## src/rtl/cstn_rx.sv

```systemverilog
// CSTN dual-scan panel bus receiver: oversamples XCK/LP/FLM/UD/LD on clk and
// rebuilds 48-bit packed pixel words with line/frame position tags and sticky errors.
`timescale 1ns/1ps
module cstn_rx #(
   parameter int WORDS_PER_LINE = 80,
   parameter int LINES          = 240,
   parameter int X_W            = 7,
   parameter int Y_W            = 8
) (
   input  logic           clk,
   input  logic           rst_n,
   input  logic           cstn_xck,
   input  logic           cstn_lp,
   input  logic           cstn_flm,
   input  logic [7:0]     cstn_ud,
   input  logic [7:0]     cstn_ld,
   output logic [47:0]    out_data,
   output logic [X_W-1:0] out_x,
   output logic [Y_W-1:0] out_y,
   output logic           out_sof,
   output logic           out_valid,
   input  logic           out_ready,
   input  logic           err_clr,
   output logic           err_ovf,
   output logic           err_partial,
   output logic           err_len
);
   localparam logic [X_W-1:0] X_FULL = X_W'(WORDS_PER_LINE);
   localparam logic [Y_W-1:0] Y_LAST = Y_W'(LINES - 1);

   logic [18:0]    sync1_q, sync2_q;
   logic           xck3_q, lp3_q;
   logic [1:0]     b_q, b_d;
   logic [15:0]    up_q, up_d, lo_q, lo_d;
   logic [X_W-1:0] x_q, x_d, px_q, px_d, ox_q, ox_d;
   logic [Y_W-1:0] y_q, y_d, py_q, py_d, oy_q, oy_d;
   logic           open_q, open_d, frame_q, frame_d;
   logic           pend_q, pend_d, psof_q, psof_d;
   logic [47:0]    pdata_q, pdata_d, odata_q, odata_d;
   logic           osof_q, osof_d, ovalid_q, ovalid_d;
   logic           ovf_q, ovf_d, part_q, part_d, len_q, len_d;
   logic           ovf_ev, part_ev, len_ev;

   logic           s_xck, s_lp, s_flm, xck_rise, lp_rise;
   logic [7:0]     s_ud, s_ld;

   assign {s_xck, s_lp, s_flm, s_ud, s_ld} = sync2_q;
   assign xck_rise = s_xck & ~xck3_q;
   assign lp_rise  = s_lp & ~lp3_q;

   // Upper/lower pixel i occupy adjacent 3-bit fields, upper first.
   function automatic logic [47:0] pack_word(input logic [23:0] up, input logic [23:0] lo);
      logic [47:0] w;
      w = '0;
      for (int i = 0; i < 8; i++) begin
         w[47-6*i -: 3] = up[23-3*i -: 3];
         w[44-6*i -: 3] = lo[23-3*i -: 3];
      end
      return w;
   endfunction

   always_comb begin
      b_d      = b_q;
      up_d     = up_q;
      lo_d     = lo_q;
      x_d      = x_q;
      y_d      = y_q;
      open_d   = open_q;
      frame_d  = frame_q;
      pend_d   = 1'b0;
      pdata_d  = pdata_q;
      px_d     = px_q;
      py_d     = py_q;
      psof_d   = psof_q;
      odata_d  = odata_q;
      ox_d     = ox_q;
      oy_d     = oy_q;
      osof_d   = osof_q;
      ovalid_d = ovalid_q;
      ovf_ev   = 1'b0;
      part_ev  = 1'b0;
      len_ev   = 1'b0;

      if (xck_rise) begin
         if (!open_q) begin
            open_d = 1'b1;
            if (s_flm) begin
               if (frame_q && (y_q != Y_LAST)) len_ev = 1'b1;
               frame_d = 1'b1;
               y_d     = '0;
            end else begin
               y_d = y_q + 1'b1;
            end
         end
         case (b_q)
            2'd0: begin
               up_d[15:8] = s_ud;
               lo_d[15:8] = s_ld;
               b_d        = 2'd1;
            end
            2'd1: begin
               up_d[7:0] = s_ud;
               lo_d[7:0] = s_ld;
               b_d       = 2'd2;
            end
            default: begin
               b_d     = 2'd0;
               pend_d  = 1'b1;
               pdata_d = pack_word({up_q, s_ud}, {lo_q, s_ld});
               px_d    = x_q;
               py_d    = y_d;
               psof_d  = (x_q == '0) && (y_d == '0);
               x_d     = x_q + 1'b1;
            end
         endcase
      end

      // LP is applied after the beat so a word completing on the same clock survives.
      if (lp_rise) begin
         if (b_d != 2'd0) part_ev = 1'b1;
         if (x_d != X_FULL) len_ev = 1'b1;
         b_d    = 2'd0;
         x_d    = '0;
         open_d = 1'b0;
      end

      if (pend_q) begin
         if (!ovalid_q || out_ready) begin
            odata_d  = pdata_q;
            ox_d     = px_q;
            oy_d     = py_q;
            osof_d   = psof_q;
            ovalid_d = 1'b1;
         end else begin
            ovf_ev = 1'b1;
         end
      end else if (ovalid_q && out_ready) begin
         ovalid_d = 1'b0;
      end

      ovf_d  = (ovf_q  & ~err_clr) | ovf_ev;
      part_d = (part_q & ~err_clr) | part_ev;
      len_d  = (len_q  & ~err_clr) | len_ev;
   end

   always_ff @(posedge clk or negedge rst_n) begin
      if (!rst_n) begin
         sync1_q  <= '0;
         sync2_q  <= '0;
         xck3_q   <= 1'b0;
         lp3_q    <= 1'b0;
         b_q      <= '0;
         up_q     <= '0;
         lo_q     <= '0;
         x_q      <= '0;
         y_q      <= '0;
         open_q   <= 1'b0;
         frame_q  <= 1'b0;
         pend_q   <= 1'b0;
         pdata_q  <= '0;
         px_q     <= '0;
         py_q     <= '0;
         psof_q   <= 1'b0;
         odata_q  <= '0;
         ox_q     <= '0;
         oy_q     <= '0;
         osof_q   <= 1'b0;
         ovalid_q <= 1'b0;
         ovf_q    <= 1'b0;
         part_q   <= 1'b0;
         len_q    <= 1'b0;
      end else begin
         sync1_q  <= {cstn_xck, cstn_lp, cstn_flm, cstn_ud, cstn_ld};
         sync2_q  <= sync1_q;
         xck3_q   <= s_xck;
         lp3_q    <= s_lp;
         b_q      <= b_d;
         up_q     <= up_d;
         lo_q     <= lo_d;
         x_q      <= x_d;
         y_q      <= y_d;
         open_q   <= open_d;
         frame_q  <= frame_d;
         pend_q   <= pend_d;
         pdata_q  <= pdata_d;
         px_q     <= px_d;
         py_q     <= py_d;
         psof_q   <= psof_d;
         odata_q  <= odata_d;
         ox_q     <= ox_d;
         oy_q     <= oy_d;
         osof_q   <= osof_d;
         ovalid_q <= ovalid_d;
         ovf_q    <= ovf_d;
         part_q   <= part_d;
         len_q    <= len_d;
      end
   end

   assign out_data    = odata_q;
   assign out_x       = ox_q;
   assign out_y       = oy_q;
   assign out_sof     = osof_q;
   assign out_valid   = ovalid_q;
   assign err_ovf     = ovf_q;
   assign err_partial = part_q;
   assign err_len     = len_q;
endmodule

```

## config.mk

```make
export PLATFORM = ihp-sg13g2
export DESIGN_NAME = cstn_rx
export DESIGN_NICKNAME = d
export VERILOG_FILES = /design/src/rtl/cstn_rx.sv
export SDC_FILE = /design/constraint.sdc
export NUM_CORES = 1
export LEC_CHECK = 0
export BUFFER_PORTS_ARGS = -buffer_cell sg13g2_buf_2
export CAP_MARGIN = 5
export CORE_AREA = 25 25 231 234
export CTS_CLUSTER_SIZE = 4
export DETAILED_ROUTE_END_ITERATION = 12
export DIE_AREA = 0 0 256 259
export PLACE_DENSITY = 0.54
export REMOVE_ABC_BUFFERS = 1
export SYNTH_ARGS = -nofsm -noshare
export SYNTH_HDL_FRONTEND = slang
export SYNTH_SLANG_ARGS = --single-unit
```

## constraint.sdc

```tcl
create_clock -name clk -period 1.5 [get_ports clk]
set_input_delay 0 -clock clk [delete_from_list [all_inputs] [get_ports clk]]
set_output_delay 0 -clock clk [all_outputs]
set_load 0.02 [all_outputs]
```

======== After elaboration in Yosys (flattened, before gate mapping) ========
Index checks and enable logic that the tools add are counted.
storage, ports and cells
  word-level logic and storage cells ...... 89
  output and inout port bits .............. 68
  register bits after elaboration ......... 224
  input bits .............................. 23
cells by class
  $add $sub $neg .......................... 2
  bitwise logic cells ..................... 13
  multiplexer cells ....................... 26
  eq/ne operators ......................... 4
  reduce and logical (&&, ||, !) cells .... 18
operators by type and width
  kind                 count
  $mux 8               3
  $mux 7               3
  $mux 1               17
  $reduce_and 2->1     5
  $add 8x1->8 const B  1
  $logic_not 8->1      1
  $ne 8x8->1 const B   1
  $add 7x1->7 const B  1
  $logic_not 7->1      1
  $ne 7x7->1 const B   1
  $reduce_bool 2->1    3
  $and 1x1->1          5
  $not 1->1            5
  $mux 2               2
  $pmux 2 s2           1
  $logic_and 1x1->1    3
  $or 1x1->1           3
  $reduce_and 3->1     1
  $eq 2x1->1 const B   1
  $logic_not 2->1      1
  $ne 2x1->1 const B   1
  $reduce_or 2->1      1
  $logic_not 1->1      1
  $logic_or 1x1->1     1

======== Depth between registers and ports, before layout ========
Gate-level depths: netlist (run 1).
  depth after elaboration ................. 9
  mapped depth ............................ 7
  depth with buffers taken out ............ 5

======== Worst setup path after synthesis (run 1) ========
Ideal clock, no wire load.
  path type ............................... reg-to-reg
  start ................................... register y_q[2]
  end ..................................... register psof_q
  cell stages (with the launch flop) ...... 8
  arrival time ............................ 1.078 ns
  buffers on the path ..................... 2
  data required time ...................... 1.382 ns
  setup time .............................. 0.118 ns
  period minus slack after synthesis ...... 1.196 ns
  slack ................................... 0.304 ns
  cells stage by stage .................... dfrbpq_1 > buf_16 > and4_1 > buf_8 > nand3_1 > a221oi_1 > and4_1 > a21o_1
between the ends
  cells in the longest elaborated chain, start to end .. 6
ends and longest elaborated chain
  what                    line  source
  start, declared         36    logic [Y_W-1:0] y_q, y_d, py_q, py_d, oy_q, oy_d;
  start signal, assigned  181   y_q <= y_d;
  $add 8x1->8             92    y_d = y_q + 1'b1;
  $mux 8                  87    if (s_flm) begin
  $mux 8 *                85    if (!open_q) begin
  $mux 8 *                84    if (xck_rise) begin
  $logic_not 8->1 *       112   psof_d = (x_q == '0) && (y_d == '0);
  $logic_and 1x1->1 *     112
  end signal, assigned    188   psof_q <= psof_d;
  end, declared           38    logic pend_q, pend_d, psof_q, psof_d;
Every way passes the cells marked *; elsewhere a longest branch is shown, timed or not. The select of a mux whose other input is x is not followed.
A chain may end at the register's enable or synchronous reset.

======== Final worst setup path (run 1) ========
  start ................................... register b_q[1]
  end ..................................... register x_q[3]
between the ends
  cells in the longest elaborated chain, start to end .. 5
  elaborated cells between the ends (all ways) .. 6
  classes of those cells .................. eq/ne: 1; mux: 3; reduce/logical: 2
ends and longest elaborated chain
  what                                                  line  source
  start, declared                                       33    logic [1:0] b_q, b_d;
  start signal, assigned                                152   b_q <= '0;
  start signal, assigned                                177   b_q <= b_d;
  $eq 2x1->1 / $logic_not 2->1 (equally long branches)  95    case (b_q)
  $reduce_or 2->1 (no line) *                           n/a
  $mux 7 *                                              95
  $mux 7 *                                              84
  $mux 7 *                                              119   if (lp_rise) begin
  via x_d[3]                                            35    logic [X_W-1:0] x_q, x_d, px_q, px_d, ox_q, ox_d;
  end signal, assigned                                  155   x_q <= '0;
  end signal, assigned                                  180   x_q <= x_d;
  end, declared                                         35
Mark *: on every way through the listed nets, which the timed path passes. The rest lies on a longest branch.

==> impl_metrics.env, run 1 <==
export IMPL_status="completed"
export IMPL_vias=4844
export IMPL_tightest_slew_ns=0.366
export IMPL_setup_tns_final_ns=0
export IMPL_pin_count=91
export IMPL_post_synth_top_count_cell="dfrbpq_1"
export IMPL_utilization_pct=46.9
export IMPL_crit_fanout=7
export IMPL_hold_ws_ns=0.0813
export IMPL_slew_viol_final=0
export IMPL_rows=54
export IMPL_drtIter0Drc=212
export IMPL_maxCapViolCount=0
export IMPL_worst_setup_hold_path_clk_slew_ns=0.02
export IMPL_core_area_um2=41900
export IMPL_relSlewSlack_pct=85.4
export IMPL_cts_path_max_buffers=3
export IMPL_cp_start_kind="register"
export IMPL_dpl_hpwl_mm=18.5
export IMPL_holdCritPathClass="primary input to async pin"
export IMPL_reg2reg_to="x_q[3]"
export IMPL_r2r_start="b_q[1]"
export IMPL_fin_crit_ns=1.32
export IMPL_fill_cells=2286
export IMPL_power_mw=20.6
export IMPL_cts_root_buffer="buf_8"
export IMPL_cts_tree="built"
export IMPL_synthesis_area_um2=15500
export IMPL_fmax_ghz=0.757
export IMPL_yosys_top_cells_count="dfrbpq_1, mux2_1, o21ai_1"
export IMPL_syn_area_per_cell_um2=27.7
export IMPL_final_area_um2=19700
export IMPL_die_area_um2=66300
export IMPL_routabilityCongestion=0.521
export IMPL_cts_sinks=224
export IMPL_place_area_um2=16600
export IMPL_synthDistinctLibCells=26
export IMPL_powerDensity_nw_per_um2=1040
export IMPL_setup_ws_ns=0.179
export IMPL_grt_pass1_wl_mm=39.7
export IMPL_wl_metal4_um=176
export IMPL_antenna_found_initial=0
export IMPL_wl_metal2_mm=13.3
export IMPL_die_h_um=259
export IMPL_routed_wl_mm=25.5
export IMPL_p_leak_nw=1570
export IMPL_rsz0062_at_grt="false"
export IMPL_synthFlopType="dfrbpq_1"
export IMPL_cts_setup_buffers=0
export IMPL_track_usage_pct=5.18
export IMPL_setup_reg_to_reg_worst_slack_ns=0.18
export IMPL_drive_gt1_share_pct=22.4
export IMPL_dieWidth_um=256
export IMPL_clock_skew_ns=0.00564
export IMPL_syn_inst=559
export IMPL_final_instance_count_excl_fill=782
export IMPL_dp_slack_ns=0.202
export IMPL_drc=0
export IMPL_port_buffers=90
export IMPL_worst_endpoint_arrival_ns=1.51
export IMPL_insertion_delay_ns=0.32
export IMPL_critical_path_class="register to register"
export IMPL_h_tree_depth=3
export IMPL_wl_metal3_mm=11.9
export IMPL_ys_seq_area_share_pct=71.0
export IMPL_wire_per_inst_um=32.6
export IMPL_crit_path_end_kind="register"
export IMPL_fin_crit_sh_pct=88.1
export IMPL_synth_top_cell_by_area="dfrbpq_1"
export IMPL_yosys_warnings=1
export IMPL_grt_start_max_net_pins=9
export IMPL_ant_nets=0
export IMPL_required_ns=1.69
export IMPL_hold_viol_final=0
export IMPL_num_nets_final=807
export IMPL_synth_area_leaders="dfrbpq_1, mux2_1, o21ai_1"
export IMPL_setup_viol=0
export IMPL_diodes=0
export IMPL_post_cts_resized=0
export IMPL_grt_pass1_vias=5531
export IMPL_dp_cells=696
export IMPL_ys_seq_elements=224
export IMPL_cts_hold_fix_buffers=21
export IMPL_syn2layout_area_growth_pct=27.3
export IMPL_drv_fanout=0
export IMPL_viasPerCell=6.19
export IMPL_initial_utilization_pct=36.9
export IMPL_ir_drop_v=0.0248
export IMPL_synth_top_area_share_pct=71.0
export IMPL_overflow=0
export IMPL_r2r_cells=7
export IMPL_firstDrtPassIters=4
export IMPL_cts_inserted_buffers=65
export IMPL_taps=0
cell type report:
type                    instances  area (um^2)  share of cell area (%)
flip-flops and latches        224        11000                    55.8
inverters                      13         70.8                   0.360
clock buffers                  65         2750                    14.0
multi-input cells             287         4010                    20.4
repair buffers                193         1870                    9.48
layer usage:
metal   part of all wire, %  track usage, %  vias to the layer above
Metal4                 0.69               0                        0
Metal5                    0               0                        -
Metal3                   47            8.77                       30
Metal2                   52            12.3                     2226
Metal1                    -               -                     2588
critical path: stages, from the launching register on:
cell,delay [ns]
dfrbpq_1,0.22
nand3b_1,0.26
buf_1,0.19
buf_1,0.17
nor2_1,0.13
nand2_1,0.08
xnor2_1,0.10
nor2_1,0.06
layout by cell type, fill, tap and decap left out:
cell           count
xor2_1             6
nor4_1             7
buf_1             62
a21oi_1            9
buf_8             13
dfrbpq_1         224
xnor2_1            4
inv_1             13
buf_4              3
nand2b_1           6
nor2b_1            6
nand4_1            5
nand2_1           23
buf_2            103
mux2_1           148
a21o_1             2
o21ai_1           27
nand3_1            7
and2_1             1
and4_1             4
a22oi_1            1
dlygate4sd3_1     21
a221oi_1           3
nand3b_1           2
nor3_1            10
nor2_1            15
buf_16            56
or3_1              1
report_power, final:
part	total [mW]	switching (mW)	internal [mW]
combinational	1.88	0.836	1.05
sequential	10.7	0.550	10.1
clock	7.99	2.18	5.81
cells by family after synthesis:
kind of cell	after synthesis	share of synthesized area [%]
xor+xnor	10	0.939
flops	224	71.0
simple gates	87	5.01
buf+inv	48	3.06
compound gates	42	2.63
mux	148	17.4
sequential cells by signal (all words and copies together), names as in the netlist:
register / count
py_q: 8
lp3_q: 1
frame_q: 1
b_q: 2
out_sof: 1
sync2_q: 19
sync1_q: 19
out_valid: 1
px_q: 7
xck3_q: 1
pdata_q: 48
out_x: 7
pend_q: 1
y_q: 8
err_len: 1
err_ovf: 1
x_q: 7
out_y: 8
open_q: 1
lo_q: 16
err_partial: 1
up_q: 16
psof_q: 1
out_data: 48
worst max path at each step:
stage	start	endpoint	slack (ns)	depth (start not counted)
4_1_cts	b_q[1]	x_q[3]	0.19	7
6_report	b_q[1]	x_q[3]	0.18	7
3_5_place_dp	b_q[1]	x_q[3]	0.20	7
2_1_floorplan	b_q[1]	x_q[6]	-1.91	5
3_3_place_gp	b_q[1]	x_q[3]	0.24	7
5_1_grt	b_q[1]	x_q[3]	0.05	7
(Power assumes the default switching activity.)
==> inputs of run 2 (changes only) <==
- RECOVER_POWER: not set -> 25
==> impl_metrics.env, run 2 (synthesized netlist as in run 1, its figures left out) <==
export IMPL_wire_per_inst_um=32.5
export IMPL_overflow=0
export IMPL_critical_path_class="register to register"
export IMPL_syn2layout_area_growth_pct=27.1
export IMPL_cp_start_kind="register"
export IMPL_final_common_cell="dfrbpq_1"
export IMPL_worst_setup_hold_path_clk_slew_ns=0.02
export IMPL_powerDensity_nw_per_um2=1050
export IMPL_crit_path_end_kind="register"
export IMPL_clock_skew_ns=0.00503
export IMPL_grt_pass1_wl_mm=39.7
export IMPL_fin_crit_sh_pct=86.9
export IMPL_initial_utilization_pct=36.9
export IMPL_worst_endpoint_arrival_ns=1.50
export IMPL_taps=0
export IMPL_rows=54
export IMPL_cts_hold_fix_buffers=21
export IMPL_r2r_start="b_q[1]"
export IMPL_cts_sinks=224
export IMPL_vias=4862
export IMPL_fmax_ghz=0.767
export IMPL_worstHoldEndpoint="sync1_q[18]"
export IMPL_hold_depth=2
export IMPL_power_mw=20.5
export IMPL_grt_start_max_net_pins=9
export IMPL_grt_pass1_vias=5531
export IMPL_cts_inserted_buffers=65
export IMPL_viasPerCell=6.22
export IMPL_ant_nets=0
export IMPL_diodes=0
export IMPL_hold_viol_final=0
export IMPL_fin_crit_ns=1.30
export IMPL_rsz0062_at_grt="false"
export IMPL_fill_cells=2286
export IMPL_slew_viol_final=0
export IMPL_firstDrtPassIters=4
export IMPL_setup_reg_to_reg_worst_slack_ns=0.20
export IMPL_status="completed"
export IMPL_maxCapViolCount=0
export IMPL_post_cts_resized=0
export IMPL_setup_viol=0
export IMPL_reg2reg_to="x_q[3]"
export IMPL_drtIter0Drc=219
export IMPL_cts_tree="built"
export IMPL_pin_count=91
export IMPL_cts_path_max_buffers=3
export IMPL_drv_fanout=0
export IMPL_cts_root_buffer="buf_8"
export IMPL_port_buffers=90
export IMPL_die_area_um2=66300
export IMPL_antenna_found_initial=0
export IMPL_routabilityCongestion=0.521
export IMPL_core_area_um2=41900
export IMPL_h_tree_depth=3
export IMPL_r2r_cells=7
export IMPL_routed_wl_mm=25.4
export IMPL_track_usage_pct=5.18
export IMPL_final_instance_count_excl_fill=782
export IMPL_drc=0
export IMPL_cts_setup_buffers=0
export IMPL_final_cell_mix="dfrbpq_1, mux2_1, buf_2, buf_1, buf_16"
export IMPL_relSlewSlack_pct=85.5
export IMPL_drive_gt1_share_pct=21.4
export IMPL_holdCritPathClass="primary input to register"
export IMPL_hold_start="cstn_xck"
export IMPL_insertion_delay_ns=0.32
export IMPL_dpl_hpwl_mm=18.5
export IMPL_crit_fanout=7
export IMPL_die_h_um=259
export IMPL_tightest_slew_ns=0.365
export IMPL_required_ns=1.69
export IMPL_ir_drop_v=0.0248
export IMPL_p_leak_nw=1570
export IMPL_num_nets_final=807
export IMPL_dp_cells=696
export IMPL_dieWidth_um=256
-- run 2: cell types whose count changed in the layout (fill, tap and decap cells not counted) --
cell / before / now
buf_1: 62 / 70
buf_8: 13 / 12
buf_2: 103 / 96
-- run 2: report_power, final --
part	switching, mW	internal (mW)
Combinational	0.834	1.04
Sequential	0.551	10.1
Clock	2.18	5.81
-- run 2: routing by layer --
metal | wire length [um] | GRT usage (%) | share of wire [%]
Metal2 | 13300 | 12.3 | 52
Metal3 | 12000 | 8.77 | 47
Metal4 | 158 | 0 | 0.62
Metal5 | 0 | 0 | 0
-- run 2: how the worst max path moves through the flow --
stage | start | endpoint | slack [ns] | depth (start not counted)
4_1_cts | b_q[1] | x_q[3] | 0.19 | 7
3_3_place_gp | b_q[1] | x_q[3] | 0.24 | 7
3_5_place_dp | b_q[1] | x_q[3] | 0.20 | 7
6_report | b_q[1] | x_q[3] | 0.20 | 7
2_1_floorplan | b_q[1] | x_q[6] | -1.91 | 5
5_1_grt | b_q[1] | x_q[3] | 0.05 | 7
-- run 2: worst max-delay path, stage by stage, from the launching register on --
cell      delay [ns]
dfrbpq_1        0.22
nand3b_1        0.24
buf_1           0.18
buf_1           0.17
nor2_1          0.13
nand2_1         0.08
xnor2_1         0.10
nor2_1          0.06
-- run 2: area by class of cell --
| type | instances | area, um^2 | area share [%] |
|---|---|---|---|
| clock buffers | 65 | 2750 | 14.0 |
| repair buffers | 193 | 1840 | 9.35 |
| flip-flops and latches | 224 | 11000 | 55.9 |
| multi-input cells | 287 | 4010 | 20.4 |
| inverters | 13 | 70.8 | 0.360 |
-- run 2: metrics by stage --
| step | TNS [ns] | util (%) | cell area [um^2] | setup WS (ns) | hold WS [ns] |
|---|---|---|---|---|---|
| 3_3_place_gp | 0 | 39.5 | 16600 | 0.241 | 0.0918 |
| 2_1_floorplan | -149.95 | - | 15100 | -1.91 | 0.0322 |
| 6_report | 0 | 46.8 | 19600 | 0.197 | 0.142 |
| 4_1_cts | 0 | 46.9 | 19700 | 0.194 | 0.0851 |
| 3_5_place_dp | 0 | 39.5 | 16600 | 0.202 | 0.0916 |
| 5_1_grt | 0 | 46.8 | 19600 | 0.0481 | 0.106 |
